==> config.mk <==
export PLATFORM = asap7
export DESIGN_NAME = birler_sec
export DESIGN_NICKNAME = d
export VERILOG_FILES = /design/src/rtl/cron_pkg.sv /design/src/rtl/debounce_btn.sv /design/src/rtl/birler_sec.sv
export SDC_FILE = /design/constraint.sdc
export NUM_CORES = 1
export LEC_CHECK = 0
export BUFFER_PORTS_ARGS = -buffer_cell BUFx2_ASAP7_75t_R
export CAP_MARGIN = 25
export CORE_MARGIN = 3
export CORE_UTILIZATION = 40
export CORNER = WC
export CTS_CLUSTER_SIZE = 12
export DETAILED_ROUTE_END_ITERATION = 16
export SLEW_MARGIN = 20
export SYNTH_ARGS = -nofsm -noshare
export SYNTH_HDL_FRONTEND = slang
export SYNTH_SLANG_ARGS = --single-unit
==> constraint.sdc <==
# times in ps, capacitances in fF
create_clock -name CLK -period 925 [get_ports CLK]
set_clock_uncertainty 5 [all_clocks]
set_input_delay 185 -clock CLK [delete_from_list [all_inputs] [get_ports CLK]]
set_output_delay 185 -clock CLK [all_outputs]
set_load 5 [all_outputs]
==> src/rtl/cron_pkg.sv <==
// cron_pkg: shared chronometer state encoding and 7-segment code table
package cron_pkg;
  typedef enum logic [1:0] {IDLE = 2'd0, RUN = 2'd1, PAUSE = 2'd2} state_t;
  typedef logic [6:0] seg_t;
  localparam seg_t SEG_DIGIT [0:9] = '{
    7'b1000000, 7'b1111001, 7'b0100100, 7'b0110000, 7'b0011001,
    7'b0010010, 7'b0000010, 7'b1111000, 7'b0000000, 7'b0010000
  };
endpackage

==> src/rtl/debounce_btn.sv <==
// debounce_btn: synchronises an active-low key and emits one pulse per accepted press
module debounce_btn #(
  parameter int DB_CYCLES = 1_000_000
) (
  input  logic clk,
  input  logic rst,
  input  logic btn,
  output logic press
);
  localparam int CW = $clog2(DB_CYCLES);
  logic s1, s2, lvl;
  logic [CW-1:0] cnt;
  // lvl only follows s2 after it has disagreed for DB_CYCLES consecutive cycles
  always_ff @(posedge clk or posedge rst)
    if (rst) begin
      s1 <= 1'b1;
      s2 <= 1'b1;
      lvl <= 1'b1;
      cnt <= '0;
      press <= 1'b0;
    end else begin
      s1 <= btn;
      s2 <= s1;
      press <= 1'b0;
      if (s2 == lvl) cnt <= '0;
      else if (cnt == CW'(DB_CYCLES - 1)) begin
        lvl <= s2;
        cnt <= '0;
        press <= !s2;
      end else cnt <= cnt + 1'b1;
    end
endmodule

==> src/rtl/birler_sec.sv <==
// birler_sec: units-of-seconds stage with run control, 7-segment digit and carry clock
module birler_sec import cron_pkg::*; #(
  parameter int DIV       = 50_000_000,
  parameter int DB_CYCLES = 1_000_000
) (
  input  logic CLK,
  input  logic RST,
  input  logic BTN_SS,
  input  logic BTN_CLR,
  output logic CLK_OUT,
  output logic RST_OUT,
  output logic RUNNING,
  output logic ADS,
  output logic BDS,
  output logic CDS,
  output logic DDS,
  output logic EDS,
  output logic FDS,
  output logic GDS
);
  localparam int PW = $clog2(DIV);
  state_t state, state_n;
  logic ss, clr, clr_q, tick;
  logic [PW-1:0] pre;
  logic [3:0] digit;
  seg_t seg;
  debounce_btn #(.DB_CYCLES(DB_CYCLES)) u_ss (.clk(CLK), .rst(RST), .btn(BTN_SS), .press(ss));
  debounce_btn #(.DB_CYCLES(DB_CYCLES)) u_clr (.clk(CLK), .rst(RST), .btn(BTN_CLR), .press(clr));
  assign tick = state == RUN && pre == PW'(DIV - 1);
  always_comb state_n = clr ? IDLE : !ss ? state : state == RUN ? PAUSE : RUN;
  always_ff @(posedge CLK or posedge RST)
    if (RST) state <= IDLE;
    else state <= state_n;
  // clear outranks a coincident tick, so the carry can never rise on a clear
  always_ff @(posedge CLK or posedge RST)
    if (RST) begin
      pre <= '0;
      digit <= '0;
      CLK_OUT <= 1'b0;
      clr_q <= 1'b0;
      RUNNING <= 1'b0;
      seg <= SEG_DIGIT[0];
    end else begin
      pre <= (clr || state == IDLE) ? '0 : state != RUN ? pre : tick ? '0 : pre + 1'b1;
      digit <= clr ? 4'd0 : !tick ? digit : digit == 4'd9 ? 4'd0 : digit + 1'b1;
      CLK_OUT <= clr ? 1'b0 : (tick && digit == 4'd9) ? 1'b1 : (tick && digit == 4'd4) ? 1'b0 : CLK_OUT;
      clr_q <= clr;
      RUNNING <= state_n == RUN;
      seg <= SEG_DIGIT[digit];
    end
  assign RST_OUT = RST | clr_q;
  assign {GDS, FDS, EDS, DDS, CDS, BDS, ADS} = seg;
endmodule

==> results of run 1 <==
==> how the worst max path moves through the flow <==
stage / startpoint / end / depth (start not counted)
detailed placement: RST / RST_OUT / 4
global placement: RST / RST_OUT / 4
global route: RST / RST_OUT / 4
floorplan: RST / RST_OUT / 2
CTS: RST / RST_OUT / 4
finish: RST / RST_OUT / 4
==> power groups by stage <==
stage,sequential (W),combinational (W),clock [W]
final,0.0000521,0.00000744,0.0000451
after global routing,0.0000521,0.00000810,0.0000485
after CTS,0.0000521,0.00000692,0.0000463
after detailed placement,0.0000537,0.00000690,0
after global placement,0.0000537,0.00000689,0
after floorplan,0.0000536,0.00000602,0
==> layer usage <==
metal  GRT usage, %  vias to the layer above  wire length [um]
M1                -                     1611                 -
M3            7.652                      155               567
M2            8.567                     2466               472
M6                0                        0                 0
M4            1.561                       13                76
M7                0                        -                 0
M5           0.7554                        0                12
==> worst max-delay path, cell delays in order <==
cell and delay, ps:
BUFx2 29, INVx4 66, NAND2x1 28, BUFx2 50
==> kinds of logic after synthesis <==
family,Yosys count
compound gates,58
xor+xnor,28
fa+ha+maj,1
buf+inv,62
flops,90
other cells,1
simple gates,196
==> state kept, by name, indices dropped and copies added, names as in the netlist <==
signal	cells
u_ss.lvl	1
state	2
digit	4
CLK_OUT	1
RUNNING	1
clr_q	1
u_clr.s2	1
u_clr.press	1
u_clr.lvl	1
u_ss.cnt	20
seg	7
u_ss.s1	1
u_clr.cnt	20
pre	26
u_ss.s2	1
u_ss.press	1
u_clr.s1	1
==> cells in the mapped netlist, drive strengths merged (10+ instances only) <==
library cell,instances
AND2,23
AND3,45
BUF,25
DFFASRHQN,90
INV,37
NAND2,26
NOR2,16
OA211,10
OAI21,17
OR2,10
OR3,25
OR4,26
OR5,11
XOR2,24
==> through the flow <==
stage / area (um^2) / setup WS, ps / cells / utilization [%]
2_1_floorplan: 72.16 / 221.4 / 525 / -
3_3_place_gp: 74.11 / 370.6 / 609 / 44.88
3_5_place_dp: 74.11 / 365.4 / 609 / 44.88
4_1_cts: 75.39 / 367.2 / 623 / 45.65
5_1_grt: 75.89 / 354.1 / 625 / 45.95
6_report: 75.89 / 366.9 / 625 / 45.95
==> area by class of cell <==
cell class | instances | share of cell area, %
clock inverter | 3 | 0.2882
tie | 90 | 5.187
sequential | 90 | 44.96
clock buffer | 11 | 1.402
tap | 94 | 3.612
multi-input combinational | 283 | 40.17
inverter | 37 | 2.267
timing repair buffer | 17 | 2.113
==> results by group, run 1 <==
Worst setup path
  – Critical R2R Launch: u_clr.cnt[0]$_DFF_PP0_
  – R2R cell count: 5
  – WP data required: roughly 740 ps
  – Critical Path End Type: output port
  – RR Endpoint: u_clr.cnt[14]$_DFF_PP0_
  – Kind of critical path: input pin to output port
  – Critical Path Source Type: input pin
  – Reg-to-reg slack, setup: between 300 and 400 ps
  – Worst-path maximum fanout: slightly above 40
  – Worst Path Arrival: about 370 ps

Timing
  – RSZ-0062 raised after global routing: no
  – Max Clock Freq: between 1500 and 2000 MHz
  – Hold WS: approximately 63 ps
  – Finish-stage setup viols: 0
  – Final hold vios: 0
  – Slew Viols, Final: 0
  – Setup TNS: 0 ps
  – Slew at the pin with the worst max-slew slack: approximately 150 ps
  – Fin crit share: between 60% and 70%
  – Max-slew headroom: a little over half
  – Min cycle time layout: 558.1 ps

Route
  – Detail Route Antenna Nets: 0
  – Starting DRT DRC Count: 90
  – TritonRoute pass-1 iters: 4
  – Final wirelength: ~1100 um
  – DR WL/cell: between 1.5 and 2 um
  – Vias: about 4200
  – Vias per cell: ~6.8
  – Drt drc: 0

Pwr
  – Gate power share: approximately 7.1%
  – Internal Pwr Total: ~0.000069 W
  – Clock network power share: a little over two fifths
  – Reg power frac: approximately 50%
  – Max VDD drop: ~0.7 mV
  – P per Cell Area: ~1400 mW/mm^2
  – Final Total Pwr: about 0.00010 W
  – Sw power: around 0.000035 W
  – P_leak: between 700 and 800 nW
  – Switch share: approximately 33%

CTS
  – TritonCTS clock tree: built
  – CTS root buf: BUFx4
  – Cts hold-fix bufs: 0
  – Clock Latency Late Sink: roughly 95 ps
  – Max clock buf depth: 2
  – Postcts setup bufs: 0
  – Num CTS Buffers: 9
  – CTS Sinks: 90
  – CTS resizes: 0
  – H-tree lvl count: 3
  – CTS clk-pin slew, worst paths: roughly 38 ps

Global routing
  – Vias in the first global route: 3861
  – GRT overflow: 0
  – Largest net degree at the start of global routing: 52
  – Global-route wire length before repair: 1874 um
  – GRT Total Usage: under 10%

Yosys
  – Yosys reg bits: 90
  – XOR/XNOR Fraction of Synth Area: 6.601%
  – Synth Instances: approximately 440
  – Syn Area/Cell: around 0.16 um^2
  – Top post-synthesis cells by area: DFFASRHQNx1 (50%), AND3x1 (5.8%), XOR2x2 (5.6%)
  – Syn. warnings: 1
  – Simple-Gate Fraction of Synth Area: 26.85%
  – Synth Flop Type: DFFASRHQNx1
  – Post-synth top area share: between 40% and 50%
  – Largest family of logic cells by synthesized area: simple AND/OR/NAND/NOR gates
  – FFs w/ async S/R, synth: 100.0%
  – Cell taking the most area after synthesis: DFFASRHQNx1
  – Yosys cell types: 37
  – Mapped Area: 68.25 um^2
  – Register area share after synthesis: 49.99%
  – Post-synthesis compound-gate area fraction: about 11%
  – Adder-Cell Fraction of Synth Area: 0.1923%

Placed design
  – Placer Congestion: between 0.5 and 0.6
  – Port Buf Inserts: 13
  – Hpwl dp: slightly below 800 um

Floorplanning
  – Core ar.: between 150 and 200 um^2
  – Rows: 47
  – Die width: roughly 19 um
  – Initial Utilization: about two fifths
  – Die span in y: roughly 19 um
  – Die area: around 360 um^2
  – I/O pins: 14

Hold path
  – WHS Endpoint: u_clr.s2$_DFF_PP1_
  – Hold Crit Class: register to register
  – Min-delay src: u_clr.s1$_DFF_PP1_
  – Hold path depth: 1

Final layout
  – Layout Nets: between 500 and 600
  – Register area: 34.12 um^2
  – Layout area overhead: 11.19%
  – Filler cells: between 800 and 900
  – Antenna cell count: 0
  – Most frequent cells in the layout: DFFASRHQNx1 (90), TIEHIx1 (90), AND3x1 (45)
  – Area of the multi-input gates: 30.49 um^2
  – Share of cells above drive strength 1: ~23%

Job
  – Max-cap violations: 0

Outcome
  – Status: complete, no violations
Power figures use the tool's default switching activity.
==> inputs of run 2 (changes only) <==
==> constraint.sdc (replaced) <==
# times in ps, capacitances in fF
create_clock -name CLK -period 480 [get_ports CLK]
set_clock_uncertainty 5 [all_clocks]
set_input_delay 96 -clock CLK [delete_from_list [all_inputs] [get_ports CLK]]
set_output_delay 96 -clock CLK [all_outputs]
set_load 5 [all_outputs]
==> run 2 against run 1 <==
  * Sequential power increased by 91%
  * Design area increased by 5.7%
  * Critical endpoint is now u_clr.cnt[17]$_DFF_PP0_
  * Clock-buffer cell count grew 3
  * Global-route usage grew 0.15 points
  * Critical path depth rose by 2
  * Register-to-register slack worse by 370 ps
  * Combinational power rose by 110%
  * Wire length up 4.8%
  * Sequential share of layout area shrank 2.4 points
  * Via count increased by 5.7%
  * Clock power rose by 130%
==> results by group, run 2 (synthesis gave the netlist of run 1 again) <==
CTS
  – Num CTS Buffers: 9
  – Clock Latency Late Sink: roughly 95 ps
  – CTS clk-pin slew, worst paths: 39 ps
  – CTS root buf: BUFx4
  – Postcts setup bufs: 0
  – TritonCTS clock tree: built
  – H-tree lvl count: 3
  – CTS Sinks: 90
  – Max clock buf depth: 2

Pwr
  – Max VDD drop: around 1.1 mV
  – P_leak: 815.7 nW
  – P per Cell Area: approximately 2700 mW/mm^2
  – Final Total Pwr: approximately 0.00022 W

Worst setup path
  – Worst Path Arrival: about 530 ps
  – Kind of critical path: register to register
  – Critical Path End Type: register
  – Critical Path Source Type: register
  – WP data required: 542 ps
  – Worst-path maximum fanout: 5

Floorplanning
  – Die width: between 15 and 20 um
  – I/O pins: 14
  – Die area: approximately 360 um^2
  – Initial Utilization: approximately two fifths
  – Die span in y: between 15 and 20 um
  – Rows: 47
  – Core ar.: about 170 um^2

Placed design
  – Placer Congestion: a little over 0.5
  – Hpwl dp: about 850 um
  – Port Buf Inserts: 13
  – DP Worst Slack: 17.57 ps

Route
  – DR WL/cell: 1.737 um
  – Vias: 4486
  – Length of routed M3 wiring: between 500 and 600 um
  – TritonRoute pass-1 iters: 3
  – Starting DRT DRC Count: 60
  – Detail Route Antenna Nets: 0
  – Drt drc: 0
  – Vias per cell: 6.587
  – Final wirelength: 1183 um
  – M4 Wirelength: between 70 and 80 um
  – WL M2: 494 um

Global routing
  – GRT overflow: 0
  – Global-route wire length before repair: around 1900 um
  – Vias in the first global route: around 4000
  – Largest net degree at the start of global routing: 56
  – GRT Total Usage: around 4.0%

Final layout
  – Number of flip-flops under the largest register name: 26
  – Layout area overhead: 17.52%
  – Biggest regs: pre x26, u_clr.cnt x20, u_ss.cnt x20
  – Antenna cell count: 0
  – Layout Nets: roughly 600
  – Most flops, register: pre
  – Most frequent cells in the layout: DFFASRHQNx1 (90), TIEHIx1 (90), BUFx2 (71)
  – Share of cells above drive strength 1: a little under a third

Timing
  – Fin crit share: between 90% and 100%
  – Min cycle time layout: 471.7 ps
  – Slew at the pin with the worst max-slew slack: 167.5 ps
  – Max-slew headroom: approximately 48%
  – Max Clock Freq: about 2100 MHz
  – Finish-stage setup viols: 0
  – Final hold vios: 0
  – RSZ-0062 raised after global routing: no
  – Slew Viols, Final: 0
  – Setup TNS: 0 ps
  – Post-route setup slack: slightly above 8 ps

Outcome
  – Status: complete, no violations

Job
  – Max-cap violations: 0

Hold path
  – Hold Crit Class: input pin to async pin
-- run 2: what timing repair did --
action	in CTS	in global routing
gates resized for setup	0	0
hold buffers	3	0
hold endpoints to repair	3	0
-- run 2: per-layer routing --
| metal | share of wire, % | GRT usage [%] |
|---|---|---|
| M7 | 0 | 0 |
| M6 | 0 | 0 |
| M5 | 1.6 | 1.150 |
| M4 | 6.0 | 1.112 |
| M3 | 51 | 7.863 |
| M2 | 42 | 9.161 |
-- run 2: metrics by stage --
step | instances | util (%) | hold WS [ps] | area, um^2
2_1_floorplan | 525 | - | 62.23 | 72.19
3_3_place_gp | 661 | 47.19 | 62.42 | 77.93
3_5_place_dp | 661 | 47.19 | 62.79 | 77.93
4_1_cts | 679 | 48.35 | 14.00 | 79.85
5_1_grt | 681 | 48.57 | 7.205 | 80.20
6_report | 681 | 48.57 | 17.50 | 80.20
-- run 2: cell type report --
cell class / count / area (um^2)
tap: 94 / 2.741
sequential: 90 / 34.12
clock inverter: 1 / 0.08748
multi-input combinational: 283 / 30.49
timing repair buffer: 72 / 5.497
fill: 814 / 84.94
tie: 90 / 3.937
clock buffer: 14 / 1.618
inverter: 37 / 1.720
-- run 2: worst max-delay path: stages, from the launching register on --
cell and delay [ps]:
DFFASRHQNx1 102, OR4x1 76, OR4x1 81, BUFx2 47, OR3x1 53, XOR2x2 53
AND2x2 28
-- run 2: where the power goes --
part	switching [W]	internal [W]	leakage, nW
logic	0.0000110	0.00000435	620
clock network	0.0000557	0.0000481	29.0
registers	0.000000746	0.0000984	167
-- run 2: worst paths after layout --
path	from	end	slack (ps)	depth (start not counted)
worst min-delay path	RST	u_ss.s1$_DFF_PP1_	18	3
worst max-delay path	u_clr.cnt[7]$_DFF_PP0_	u_clr.cnt[17]$_DFF_PP0_	8	6
worst max register to register	u_clr.cnt[7]$_DFF_PP0_	u_clr.cnt[17]$_DFF_PP0_	8	6
min in group CLK	BTN_CLR	u_clr.s1$_DFF_PP1_	18	2
worst min register to register	u_clr.s1$_DFF_PP1_	u_clr.s2$_DFF_PP1_	62	1
max in group asynchronous	RST	u_clr.s1$_DFF_PP1_	276	4
==> inputs of run 3 (changes only) <==
--- a/config.mk
+++ b/config.mk
@@ -8,10 +8,11 @@
 export BUFFER_PORTS_ARGS = -buffer_cell BUFx2_ASAP7_75t_R
 export CAP_MARGIN = 25
 export CORE_MARGIN = 3
-export CORE_UTILIZATION = 40
+export CORE_UTILIZATION = 56
 export CORNER = WC
 export CTS_CLUSTER_SIZE = 12
 export DETAILED_ROUTE_END_ITERATION = 16
+export PLACE_DENSITY = 0.78
 export SLEW_MARGIN = 20
 export SYNTH_ARGS = -nofsm -noshare
 export SYNTH_HDL_FRONTEND = slang
==> run 3 against run 2 <==
  * Global-route usage rose by 0.85 points
  * Clock power fell by 7%
  * Cell count fell by 3.4%
  * Flip-flop and latch count did not move
  * Design area fell by 1.7%
  * Maximum frequency rose by 1.4%
  * Critical endpoint unchanged
  * Largest power group is now registers
==> results by group, run 3 (synthesis gave the netlist of run 1 again) <==
Outcome
  – Status: complete, no violations

Worst setup path
  – Kind of critical path: register to register
  – CP max stage cell: DFFASRHQNx1
  – Worst-path maximum fanout: 4
  – Critical Path End Type: register
  – Reg-to-reg slack, setup: approximately 15 ps
  – RR Endpoint: u_clr.cnt[17]$_DFF_PP0_
  – CP delay by family, top: simple AND/OR/NAND/NOR gates
  – WP data required: around 540 ps
  – Crit-path cells: OR4x1, OR4x1, BUFx2, OR3x1, XOR2x2, AND2x2
  – Worst Path Arrival: 526 ps
  – Crit-path most repeated cell: OR4x1
  – Critical Path Source Type: register
  – CP max stage delay: approximately 100 ps
  – Critical R2R Launch: u_clr.cnt[6]$_DFF_PP0_
  – R2R cell count: 6
  – Worst Path Buf+Inv: 1

Timing
  – Max-slew headroom: 40.41%
  – Fin crit share: between 90% and 100%
  – RSZ-0062 raised after global routing: no
  – Min cycle time layout: 465.4 ps
  – Finish-stage setup viols: 0
  – Slew Viols, Final: 0
  – Max Clock Freq: roughly 2100 MHz
  – Slew at the pin with the worst max-slew slack: 190.7 ps
  – Final hold vios: 0
  – Post-route setup slack: 14.58 ps

Hold path
  – Min-delay src: BTN_SS
  – WHS Endpoint: u_ss.s1$_DFF_PP1_
  – Hold path depth: 2
  – Hold Crit Class: input pin to register

CTS
  – Clock Latency Late Sink: ~94 ps
  – CTS clk-pin slew, worst paths: 40 ps
  – CTS root buf: BUFx4
  – TritonCTS clock tree: built
  – CTS resizes: 0
  – H-tree lvl count: 3
  – CTS Sinks: 90
  – Cts hold-fix bufs: 2
  – Num CTS Buffers: 9
  – Postcts setup bufs: 0
  – Max clock buf depth: 2

Route
  – Vias per cell: 6.743
  – Detail Route Antenna Nets: 0
  – TritonRoute pass-1 iters: 3
  – Starting DRT DRC Count: between 100 and 150
  – Drt drc: 0
  – Vias: between 4000 and 5000
  – DR WL/cell: approximately 1.7 um
  – Final wirelength: roughly 1100 um

Floorplanning
  – I/O pins: 14
  – Rows: 39
  – Die area: ~290 um^2
  – Die span in y: roughly 17 um
  – Die width: roughly 17 um
  – Initial Utilization: 59.13%
  – Core ar.: between 100 and 150 um^2

Placed design
  – Hpwl dp: roughly 830 um
  – DP Worst Slack: 22.73 ps
  – Port Buf Inserts: 13
  – Placer Congestion: approximately 0.53

Global routing
  – Global-route wire length before repair: around 1900 um
  – Most Used Layer, Global Route: M2
  – M3 GRT Util: between 10% and 20%
  – Largest net degree at the start of global routing: 53
  – GRT overflow: 0
  – GRT Total Usage: under 10%
  – Grt M2 use: 10.96%
  – Vias in the first global route: between 4000 and 5000
  – GRT M4 Usage: 1.114%

Final layout
  – Register area: approximately 34 um^2
  – Number of flip-flops under the largest register name: 26
  – Antenna cell count: 0
  – Filler cells: about 590
  – Most frequent cells in the layout: DFFASRHQNx1 (90), TIEHIx1 (90), BUFx2 (62)
  – Layout Nets: between 500 and 600
  – Area of the multi-input gates: a little over 30 um^2
  – Layout area overhead: 15.55%
  – Share of cells above drive strength 1: 29.66%
  – Util after Layout: ~68%
  – Biggest regs: pre x26, u_clr.cnt x20, u_ss.cnt x20
  – Most flops, register: pre

Pwr
  – P per Cell Area: 2677 mW/mm^2
  – P_leak: about 800 nW
  – Max VDD drop: 1.713 mV

Job
  – Max-cap violations: 0
[run 3: changes by cell type in the layout (fill, tap and decap cells not counted), sizes merged]
cell	previous run	this run
BUF	86	74
INV	38	43
[run 3: power by group]
part           switching, W  leakage, nW  internal (W)
sequential      0.000000780          167     0.0000984
clock             0.0000586         26.5     0.0000380
combinational     0.0000108          605    0.00000374
[run 3: worst max path at each step]
stage	endpoint	cells past startpoint	startpoint	slack, ps
after floorplan	u_ss.cnt[17]$_DFF_PP0_	5	u_ss.cnt[0]$_DFF_PP0_	-23
after global placement	pre[10]$_DFFE_PP0P_	5	pre[1]$_DFFE_PP0P_	28
after detailed placement	u_clr.cnt[17]$_DFF_PP0_	6	u_clr.cnt[6]$_DFF_PP0_	23
after CTS	u_ss.cnt[19]$_DFF_PP0_	6	u_ss.cnt[4]$_DFF_PP0_	17
after global routing	u_ss.cnt[19]$_DFF_PP0_	6	u_ss.cnt[4]$_DFF_PP0_	7
final	u_clr.cnt[17]$_DFF_PP0_	6	u_clr.cnt[6]$_DFF_PP0_	15
[run 3: through the flow]
| stage | hold WS [ps] | power, W | instances | cell area, um^2 | TNS [ps] |
|---|---|---|---|---|---|
| floorplan | 62.23 | 0.0001143 | 525 | 72.19 | -79.04 |
| CTS | 16.86 | 0.0002121 | 658 | 78.86 | 0 |
| global route | 12.89 | 0.0002190 | 658 | 78.86 | 0 |
| detailed placement | 63.36 | 0.0001174 | 640 | 77.11 | 0 |
| finish | 19.50 | 0.0002111 | 658 | 78.86 | 0 |
| global placement | 63.55 | 0.0001172 | 640 | 77.11 | 0 |
[run 3: cell type report]
| class | instances | share of cell area [%] |
|---|---|---|
| Tie cell | 90 | 4.992 |
| Inverter | 37 | 2.182 |
| Clock buffer | 10 | 1.424 |
| Sequential cell | 90 | 43.26 |
| Tap cell | 78 | 2.884 |
| Multi-Input combinational cell | 283 | 38.66 |
| Timing Repair Buffer | 64 | 5.990 |
| Clock inverter | 6 | 0.6101 |
[run 3: routing by layer]
layer  share of wire (%)  vias to the layer above  routed length (um)
M1                     -                     1707                   -
M2                    38                     2507                 426
M3                    52                      205                 587
M4                   7.9                       18                  88
M5                   1.4                        0                  16
M6                     0                        0                   0
M7                     0                        -                   0
